## config.mk

```make
export PLATFORM = asap7
export DESIGN_NAME = program_loader
export DESIGN_NICKNAME = d
export VERILOG_FILES = /design/src/rtl/loader_pkg.sv /design/src/rtl/word_assembler.sv /design/src/rtl/program_loader.sv
export SDC_FILE = /design/constraint.sdc
export NUM_CORES = 1
export LEC_CHECK = 0
export ABC_AREA = 1
export BUFFER_PORTS_ARGS = -buffer_cell BUFx4_ASAP7_75t_R
export CAP_MARGIN = 20
export CORE_MARGIN = 0.5
export CORE_UTILIZATION = 60
export CORNER = TC
export CTS_BUF_LIST = BUFx4_ASAP7_75t_R BUFx8_ASAP7_75t_R
export CTS_CLUSTER_SIZE = 8
export DETAILED_ROUTE_END_ITERATION = 10
export GPL_TIMING_DRIVEN = 0
export HOLD_SLACK_MARGIN = 12.0
export PLACE_DENSITY = 0.82
export SLEW_MARGIN = 30
export SYNTH_ARGS = -nofsm -noshare
export SYNTH_HDL_FRONTEND = slang
export SYNTH_SLANG_ARGS = --single-unit
```

## constraint.sdc

```tcl
# times in ps, capacitances in fF
create_clock -name clk -period 510 [get_ports clk]
set_clock_uncertainty 5 [all_clocks]
set_input_delay 25.5 -clock clk [delete_from_list [all_inputs] [get_ports clk]]
set_output_delay 25.5 -clock clk [all_outputs]
set_load 5 [all_outputs]
```

## src/rtl/loader_pkg.sv

```systemverilog
// -----------------------------------------------------------------------------
// loader_pkg
// Shared definitions for the program loader: the loader FSM state type and the
// default frame constants used as parameter defaults by program_loader.
// -----------------------------------------------------------------------------
package loader_pkg;

    typedef enum logic [2:0] {
        IDLE  = 3'd0,
        LEN   = 3'd1,
        DATA  = 3'd2,
        CSUM  = 3'd3,
        DONE  = 3'd4,
        ERROR = 3'd5
    } loader_state_t;

    localparam logic [7:0] LOADER_SYNC_BYTE = 8'hA5;
    localparam int         LOADER_MAX_WORDS = 64;

endpackage

```

## src/rtl/word_assembler.sv

```systemverilog
// -----------------------------------------------------------------------------
// word_assembler
// Packs little-endian bytes into 32-bit words. Each accepted byte lands in the
// lane given by a 2-bit counter; on the fourth byte the completed word is
// captured into word_o and word_valid_o pulses for one cycle afterwards.
// word_o holds its value until the next word completes.
//
// Ports:
//   clk           system clock
//   reset_i       asynchronous active-high reset
//   clear_i       restart packing at lane 0 (start of a new frame body)
//   byte_en_i     byte_i is consumed this cycle
//   byte_i        incoming byte
//   word_done_o   combinational: this cycle's byte completes a word
//   word_valid_o  registered one-cycle pulse after a word completes
//   word_o        last completed word
// -----------------------------------------------------------------------------
module word_assembler (
    input  logic        clk,
    input  logic        reset_i,
    input  logic        clear_i,
    input  logic        byte_en_i,
    input  logic [7:0]  byte_i,
    output logic        word_done_o,
    output logic        word_valid_o,
    output logic [31:0] word_o
);

    logic [1:0]  lane_q,  lane_d;
    logic [31:0] shift_q, shift_d;
    logic [31:0] word_q,  word_d;
    logic        valid_q, valid_d;

    assign word_done_o = byte_en_i && (lane_q == 2'd3);

    always_comb begin
        lane_d  = lane_q;
        shift_d = shift_q;
        word_d  = word_q;
        valid_d = 1'b0;
        if (clear_i) begin
            lane_d = 2'd0;
        end else if (byte_en_i) begin
            shift_d[8*lane_q +: 8] = byte_i;
            lane_d = lane_q + 2'd1;
            // Capture from shift_d so the fourth byte is included without
            // waiting for it to land in shift_q.
            if (lane_q == 2'd3) begin
                word_d  = shift_d;
                valid_d = 1'b1;
            end
        end
    end

    always_ff @(posedge clk or posedge reset_i) begin
        if (reset_i) begin
            lane_q  <= 2'd0;
            shift_q <= 32'd0;
            word_q  <= 32'd0;
            valid_q <= 1'b0;
        end else begin
            lane_q  <= lane_d;
            shift_q <= shift_d;
            word_q  <= word_d;
            valid_q <= valid_d;
        end
    end

    assign word_valid_o = valid_q;
    assign word_o       = word_q;

endmodule

```

## src/rtl/program_loader.sv

```systemverilog
// -----------------------------------------------------------------------------
// program_loader
// Writer side of the instruction-fetch path. Parses a framed byte stream
// (SYNC_BYTE, LEN, 4*LEN little-endian data bytes[, checksum]) and writes the
// packed words to program memory at byte addresses 0, 4, 8, ... The core is
// held in reset until the whole image has been written and accepted.
//
// Build option: define LOADER_CHECKSUM_EN to expect a trailing checksum byte
// (XOR of all data bytes). Without it the image is accepted right after the
// last data word and only a bad LEN leads to ERROR.
//
// Ports:
//   clk           system clock
//   reset_i       asynchronous active-high reset
//   byte_valid_i  byte_data_i valid
//   byte_data_i   stream byte
//   byte_ready_o  loader can accept a byte
//   restart_i     pulse: DONE/ERROR -> IDLE
//   pm_we_o       program-memory write strobe (one cycle)
//   pm_addr_o     word-aligned byte address
//   pm_wdata_o    word to write
//   core_reset_o  core reset, released once the image is complete
//   done_o        image loaded, core running
//   error_o       frame rejected
// -----------------------------------------------------------------------------
module program_loader
    import loader_pkg::*;
#(
    parameter int         ADDR_W    = 8,
    parameter int         MAX_WORDS = LOADER_MAX_WORDS,
    parameter logic [7:0] SYNC_BYTE = LOADER_SYNC_BYTE
) (
    input  logic              clk,
    input  logic              reset_i,
    input  logic              byte_valid_i,
    input  logic [7:0]        byte_data_i,
    output logic              byte_ready_o,
    input  logic              restart_i,
    output logic              pm_we_o,
    output logic [ADDR_W-1:0] pm_addr_o,
    output logic [31:0]       pm_wdata_o,
    output logic              core_reset_o,
    output logic              done_o,
    output logic              error_o
);

    loader_state_t state_q, state_d;

    logic [7:0]        len_q,  len_d;
    logic [7:0]        idx_q,  idx_d;
    logic [ADDR_W-1:0] addr_q, addr_d;

    logic accept;
    logic len_bad;
    logic len_en;
    logic data_en;
    logic word_done;
    logic word_last;
    logic word_valid;
    logic [31:0] word;

`ifdef LOADER_CHECKSUM_EN
    logic [7:0] csum_q, csum_d;
`endif

    assign accept    = byte_valid_i && byte_ready_o;
    assign len_bad   = (byte_data_i == 8'd0) || (int'(byte_data_i) > MAX_WORDS);
    assign len_en    = accept && (state_q == LEN) && !len_bad;
    assign data_en   = accept && (state_q == DATA);
    assign word_last = word_done && (idx_q == len_q - 8'd1);

    word_assembler u_asm (
        .clk          (clk),
        .reset_i      (reset_i),
        .clear_i      (len_en),
        .byte_en_i    (data_en),
        .byte_i       (byte_data_i),
        .word_done_o  (word_done),
        .word_valid_o (word_valid),
        .word_o       (word)
    );

    // State register
    always_ff @(posedge clk or posedge reset_i) begin
        if (reset_i) begin
            state_q <= IDLE;
        end else begin
            state_q <= state_d;
        end
    end

    // Next-state logic
    always_comb begin
        state_d = state_q;
        case (state_q)
            IDLE: begin
                if (accept && byte_data_i == SYNC_BYTE) state_d = LEN;
            end
            LEN: begin
                if (accept) state_d = len_bad ? ERROR : DATA;
            end
            DATA: begin
`ifdef LOADER_CHECKSUM_EN
                if (word_last) state_d = CSUM;
`else
                // The final write strobe coincides with the first DONE cycle,
                // so the core never leaves reset ahead of its last word.
                if (word_last) state_d = DONE;
`endif
            end
`ifdef LOADER_CHECKSUM_EN
            CSUM: begin
                if (accept) state_d = (byte_data_i == csum_q) ? DONE : ERROR;
            end
`endif
            DONE, ERROR: begin
                if (restart_i) state_d = IDLE;
            end
            default: state_d = IDLE;
        endcase
    end

    // Output logic
    always_comb begin
        byte_ready_o = 1'b1;
        core_reset_o = 1'b1;
        done_o       = 1'b0;
        error_o      = 1'b0;
        case (state_q)
            DONE: begin
                byte_ready_o = 1'b0;
                core_reset_o = 1'b0;
                done_o       = 1'b1;
            end
            ERROR: begin
                byte_ready_o = 1'b0;
                error_o      = 1'b1;
            end
            default: ;
        endcase
    end

    // Frame bookkeeping: length, word index, write address, running checksum
    always_comb begin
        len_d  = len_q;
        idx_d  = idx_q;
        addr_d = addr_q;
        if (len_en) begin
            len_d = byte_data_i;
            idx_d = 8'd0;
        end else if (word_done) begin
            addr_d = ADDR_W'({idx_q, 2'b00});
            idx_d  = idx_q + 8'd1;
        end
    end

`ifdef LOADER_CHECKSUM_EN
    always_comb begin
        csum_d = csum_q;
        if (len_en) begin
            csum_d = 8'd0;
        end else if (data_en) begin
            csum_d = csum_q ^ byte_data_i;
        end
    end

    always_ff @(posedge clk or posedge reset_i) begin
        if (reset_i) begin
            csum_q <= 8'd0;
        end else begin
            csum_q <= csum_d;
        end
    end
`endif

    always_ff @(posedge clk or posedge reset_i) begin
        if (reset_i) begin
            len_q  <= 8'd0;
            idx_q  <= 8'd0;
            addr_q <= '0;
        end else begin
            len_q  <= len_d;
            idx_q  <= idx_d;
            addr_q <= addr_d;
        end
    end

    assign pm_we_o    = word_valid;
    assign pm_addr_o  = addr_q;
    assign pm_wdata_o = word;

endmodule
```

==> reports/metrics.csv, run 1 <==
metric;value;unit
Critical Path Max Stage Delay;80;ps
share of layout cells above drive strength 1;27.5;%
FMAX;3230;MHz
Worst path slowest cell;DFFASRHQNx1;
combinational power share;56.8;%
setup bufs post-CTS;0;
crit-path leading delay family;simple AND/OR/NAND/NOR gates;
post-route ant nets;0;
CP Cell Sequence;NOR2x1 > NAND3x2 > NOR2x1 > NAND3x1 > NOR2x1 > AOI21x1 > NAND2x1 > NAND2x1;
critical-path maximum fanout;8;
MaxCap Viol Count;0;
total track usage;11.8;%
Pleak;63.2;nW
Buf/Inv on CP;0;
slew at the pin with the worst max-slew slack;84.8;ps
Die Ht;12.0;um
final setup TNS;0;ps
Reg power frac;32.4;%
type of the worst min-delay path;in2reg;
vias in the first global route;4806;
Primary FF master, synth;DFFASRHQNx1;
H-tree levels;3;
Final nets;723;
Placer Congestion;0.535;
synth cell count leaders;NOR2x1, DFFASRHQNx1, INVx1, AO21x1, NAND2x1;
wire per inst;1.66;um
Area Growth Syn to Fin;21.2;%
Hold Vio Cnt, Final;0;
count leader, synth;NOR2x1;
Final Cycle Share;60.7;%
post-place setup slack;205;ps
P_int;0.632;mW
outcome;finished, final reports clean;
largest net degree at the start of global routing;38;
Chip Width;12.0;um
Synth async-reset ratio;100;%
DRC;0;
Syn Inst Count;538;
Yosys top cell area share;44.9;%
clock sink count;86;
CTS Buffer Depth;2;
portion of total power attributed to the clock network;10.8;%
total number of vias;4887;
sequential share of the synthesized area;44.9;%
CP Class;reg2reg;
worst setup margin;200;ps
PwrDens;12600;nW/um2
Psw;0.473;mW
Starting Density;61.6;%
clk root buf;BUFx4;
Worst VDD drop;0.00714;V
First-pass DRT Iterations;3;
sw frac;42.8;%
# rows;40;
post_cts resized;0;
Final Setup Violations;0;
Top Ports;57;
Distinct cells, synth;30;
DP Wirelength;987;um
core area;118;um2
number of clock buffers inserted by TritonCTS;9;
Critical Path Start Type;flip-flop;
CP arrival;352;ps
CTS tree;built;
most used cell, CP;NOR2x1;
WL final;1320;um
routed vias/inst;6.14;
global-route wire length before repair;2220;um
final slew viol count;0;
Post-Syn Area per Cell;0.135;um2
Worst-path clk slew;27;ps
Worst-Skew Late Latency;65;ps
Final min period;310;ps
synth warn;1;
Setup crit end kind;flip-flop;
# diodes;0;
die area;144;um2
Seq cells post-synth;86;
I/O Buffers;53;
Critical Path RT;552;ps
Cell Area, Synth;72.6;um2
post-synth top area cell;DFFASRHQNx1;
RSZ-0062 raised after global routing;false;
Synth area leaders;DFFASRHQNx1, NOR2x1, AO21x1;
Relative slew margins;73.5;%
Iter 0 DRT Violations;96;
global route total overflow;0;
[tightest hold or removal path: stages]
cell and delay, ps:
BUFx4 27, NAND3x2 27, INVx3 19
[worst paths after layout]
path / start / end / slack, ps / cells past startpoint
max in group asynchronous: reset_i / u_asm.lane_q[1] / 408 / 7
worst min-delay path: byte_valid_i / u_asm.word_valid_o / 17 / 3
worst max register to register: u_asm.lane_q[0] / state_q[0] / 200 / 8
min in group asynchronous: reset_i / u_asm.word_o[24] / 30 / 6
worst min register to register: len_q[7] / len_q[7] / 56 / 1
worst max-delay path: u_asm.lane_q[0] / state_q[0] / 200 / 8
[power groups by stage]
stage	Clock [mW]	Sequential [mW]	Combinational, mW
2_1_floorplan	0	0.359	0.511
3_3_place_gp	0	0.363	0.613
3_5_place_dp	0	0.364	0.623
4_1_cts	0.120	0.358	0.629
5_1_grt	0.125	0.363	0.657
6_report	0.119	0.358	0.628
[layer usage]
layer	GRT usage, %	vias up	wire length (um)
M1	-	1897	-
M6	0	0	0
M4	2.15	58	114
M2	27.0	2641	468
M7	0	-	0
M5	3.68	0	43
M3	25.0	291	698
[what timing repair did]
action / 4_1_cts / 5_1_grt
endpoints found under the setup margin: 0 / 0
hold buffers: 20 / 1
hold endpoints to repair: 82 / 2
[state kept, by name (all words and copies together), names as in the netlist]
register / flops
u_asm.word_o: 32
u_asm.shift_q: 26
idx_q: 8
len_q: 8
pm_addr_o: 6
state_q: 3
u_asm.lane_q: 2
u_asm.word_valid_o: 1
[cell usage in the layout (no fill, tap or decap), drive strengths merged, types with 2 or more instances in the layout]
cell type  count
OA21          16
OAI21         13
TIELO          2
AND3          11
DFFASRHQN     86
TIEHI         86
NOR2          95
NOR3           3
AO21          75
XOR2           5
NAND3          9
XNOR2          4
BUF          114
AOI21         17
AND2          27
INV           97
NAND2         54
[kinds of logic after synthesis]
| logic type | after synthesis | synth area share, % |
|---|---|---|
| xor gates and xnor gates | 9 | 2.01 |
| AOI/OAI and AO/OA | 121 | 16.1 |
| DFF | 86 | 44.9 |
| and+or+nand+nor | 201 | 27.6 |
| buffers and inverters | 119 | 9.24 |
| other | 2 | 0.121 |
[cell type report]
class / instances / area [um2]
plain buffers: 27 / 2.51
multi-input cells: 331 / 33.2
tie cells: 88 / 3.85
inverters: 92 / 4.24
flip-flops and latches: 86 / 32.6
well taps: 80 / 2.33
fillers: 602 / 29.8
clock buffers: 11 / 1.27
repair buffers: 76 / 7.58
clock inverters: 5 / 0.394
[stage by stage]
stage	util [%]	power (mW)	instance area, um2	cells	hold WS [ps]
after floorplan	-	0.870	76.4	624	31.2
after global placement	71.4	0.976	84.1	757	56.4
after detailed placement	72.0	0.987	84.8	759	37.4
after CTS	74.6	1.11	87.9	795	14.1
after global routing	74.7	1.14	88.0	796	16.3
final	74.7	1.11	88.0	796	16.6
No activity file was read; power rests on OpenSTA's default activity.
==> inputs of run 2 (changes only) <==
- ABC_AREA: 1 -> 0
- CORE_UTILIZATION: 60 -> 54
- PLACE_DENSITY: 0.82 -> 0.79
- clock period: 510 -> 280 ps (I/O delays scaled with it)
==> run 2 against run 1 <==
The flow now finishes with violations (negative setup slack). Flip-flop and latch count is 2 lower. Routed wire length is 16% lower. Count of clock-buffer cells in the layout is 2 lower. Combinational power is 0.6% higher. Utilization is 5.0 points lower. Synthesized cell count is 26% lower. Critical path depth is 2 lower. Non-clock buffer count is 15 higher. Critical path type unchanged. Largest power group unchanged.
==> reports/metrics.csv, run 2 <==
metric;value;unit;change
outcome;complete, but fails checks;;
failing checks;negative setup slack;;
I/O Buffers;51;;-3.8%
Final nets;595;;-18%
compound-cell area share of the yosys netlist;16.8;%;+0.73 points
Cell Area, Synth;60.4;um2;-17%
post-synthesis xor/xnor area fraction;3.45;%;+1.4 points
Critical Path Max Stage Delay;71;ps;-9 ps
count leader, synth;DFFASRHQNx1;;
Critical Path Start Type;flip-flop;;
Adder-Cell Fraction of Synth Area;0;%;unchanged
final slew viol count;0;;unchanged
vias in the first global route;3890;;-19%
critical-path maximum fanout;6;;-2
post-synth top area cell;DFFASRHQNx1;;
CP Cell Sequence;NAND2x1 > OR5x1 > OR5x1 > BUFx3 > XOR2x2 > AND2x4;;
total number of vias;4143;;-15%
Final min period;293;ps;-16.5 ps
post-route ant nets;0;;unchanged
type of the worst min-delay path;in2reg;;
MaxCap Viol Count;0;;unchanged
Relative slew margins;55.8;%;-18 points
synthesized-area fraction occupied by and/or/nand/nor cells;18.5;%;-9.1 points
Chip Width;11.6;um;-3.5%
H-tree levels;3;;unchanged
fillcell total;533;;-11%
worst setup margin;-13.1;ps;-214 ps
Distinct cells, synth;36;;+20%
Worst path slowest cell;DFFASRHQNx1;;
worst flop-to-flop path startpoint;state_q[2];;
Post-Syn Area per Cell;0.151;um2;+12%
Synth area leaders;DFFASRHQNx1, OA21x2, NAND2x1;;
Critical Path RT;322;ps;-230 ps
slew at the pin with the worst max-slew slack;141;ps;+56.7 ps
PwrDens;18000;nW/um2;+43%
largest net degree at the start of global routing;33;;-13%
Seq cells post-synth;84;;-2.3%
global-route wire length before repair;1800;um;-19%
Die Ht;11.6;um;-3.5%
die area;134;um2;-6.9%
CTS Buffer Depth;2;;unchanged
Routed M3 length;574;um;-18%
max reg flops;32;;unchanged
clk root buf;BUFx4;;
total track usage;10.5;%;-1.3 points
Final Setup Violations;3;;+3
synth cell count leaders;DFFASRHQNx1, OA21x2, NAND2x1, INVx1, BUFx2;;
Worst-Skew Late Latency;65;ps;about the same
WL final;1120;um;-16%
Area Growth Syn to Fin;27.8;%;
# diodes;0;;unchanged
wire per inst;1.67;um;+0.65%
Yosys top cell area share;52.7;%;+7.8 points
Hold Vio Cnt, Final;0;;unchanged
final setup TNS;-18.7;ps;-18.7 ps
CTS tree;built;;
Synth async-reset ratio;100;%;unchanged
DP Wirelength;764;um;-23%
Syn Inst Count;399;;-26%
share of layout cells above drive strength 1;41.3;%;+14 points
main combinational cell family by area after synthesis;simple AND/OR/NAND/NOR gates;;
synth warn;1;;unchanged
DRC;0;;unchanged
CP arrival;335;ps;-16 ps
Pleak;63.7;nW;+0.90%
global route total overflow;0;;unchanged
Primary FF master, synth;DFFASRHQNx1;;
WL M4;100;um;-12%
Setup crit end kind;flip-flop;;
Top Ports;57;;unchanged
Starting Density;54.5;%;-7.1 points
routed vias/inst;6.22;;+1.3%
First-pass DRT Iterations;4;;+1
Final Cycle Share;105;%;+44 points
M2 WL;406;um;-13%
Placer Congestion;0.559;;+4.5%
commonest cells after routing, fill and taps aside;DFFASRHQNx1, TIEHIx1, OA21x2;;
FMAX;3410;MHz;+5.6%
Worst-path clk slew;28;ps;+2 ps
Hold Startpoint;byte_data_i[7];;
most used cell, CP;OR5x1;;
Worst VDD drop;0.00673;V;-5.7%
critical path startpoint;state_q[2];;
RSZ-0062 raised after global routing;true;;
sequential share of the synthesized area;52.7;%;+7.8 points
core area;111;um2;-5.9%
# rows;39;;-2.5%
Iter 0 DRT Violations;97;;+1.0%
number of clock buffers inserted by TritonCTS;9;;unchanged
clock sink count;84;;-2.3%
CP Class;reg2reg;;
WHS;14.4;ps;-2.12 ps
==> run 2: timing repair <==
action                     CTS  global route
pin swaps                    4             3
hold endpoints to repair    83             0
hold buffers                27             0
setup endpoints to repair   46            59
resized for setup            8             6
setup buffers                6             6
==> run 2: stage by stage <==
step	setup WS (ps)	instances	total power [mW]	cell area [um2]	utilization, %
floorplan	-15.1	483	1.03	64.1	-
global placement	-36.9	612	1.14	71.6	64.6
detailed placement	-27.6	614	1.16	72.2	65.1
CTS	-20.5	661	1.37	76.5	69.0
global route	-18.1	666	1.43	77.2	69.6
finish	-13.1	666	1.39	77.2	69.6
==> run 2: final cells by class <==
class | instances | area [um2] | area share (%)
sequential | 84 | 31.8 | 41.2
multi-input combinational | 226 | 23.6 | 30.6
timing repair buffer | 91 | 8.82 | 11.4
tie | 86 | 3.76 | 4.87
inverter | 58 | 2.62 | 3.40
buffer | 27 | 2.54 | 3.29
tap | 78 | 2.27 | 2.95
clock buffer | 9 | 0.919 | 1.19
clock inverter | 7 | 0.816 | 1.06
==> run 2: critical path, delay by kind of cell (launching register included) <==
family | cells | cell delay, ps
XOR/XNOR | 1 | 35
buffers and inverters | 1 | 25
flip-flops | 1 | 71
AND/OR/NAND/NOR | 4 | 138
==> run 2: where the power goes <==
group          internal (mW)  switching, mW
sequential             0.461         0.0962
clock                 0.0705          0.132
combinational          0.345          0.287
total                  0.876          0.516
==> run 2: final timing paths <==
kind	endpoint	slack, ps	cells past startpoint
hold reg to reg	u_asm.word_o[31]	54	1
hold / removal	u_asm.shift_q[15]	14	4
setup reg to reg	idx_q[5]	-13	6
min in group asynchronous	u_asm.shift_q[17]	18	6
max in group asynchronous	pm_addr_o[7]	181	6
setup / recovery	idx_q[5]	-13	6
==> run 2: routing by layer <==
metal  vias up  global-route usage [%]  share of wire, %
M6           0                       0                 0
M3         233                    21.7                51
M4          38                    2.50               9.0
M1        1560                       -                 -
M7           -                       0                 0
M5           0                    4.00               3.0
M2        2312                    23.8                36
==> run 2: kinds of logic (layout without fill, tap and decap cells) <==
| group | Yosys count | count (layout) |
|---|---|---|
| xor+xnor | 13 | 13 |
| flops | 84 | 84 |
| other cells | 2 | 86 |
| buf+inv | 87 | 192 |
| compound gates | 95 | 95 |
| simple gates | 118 | 118 |
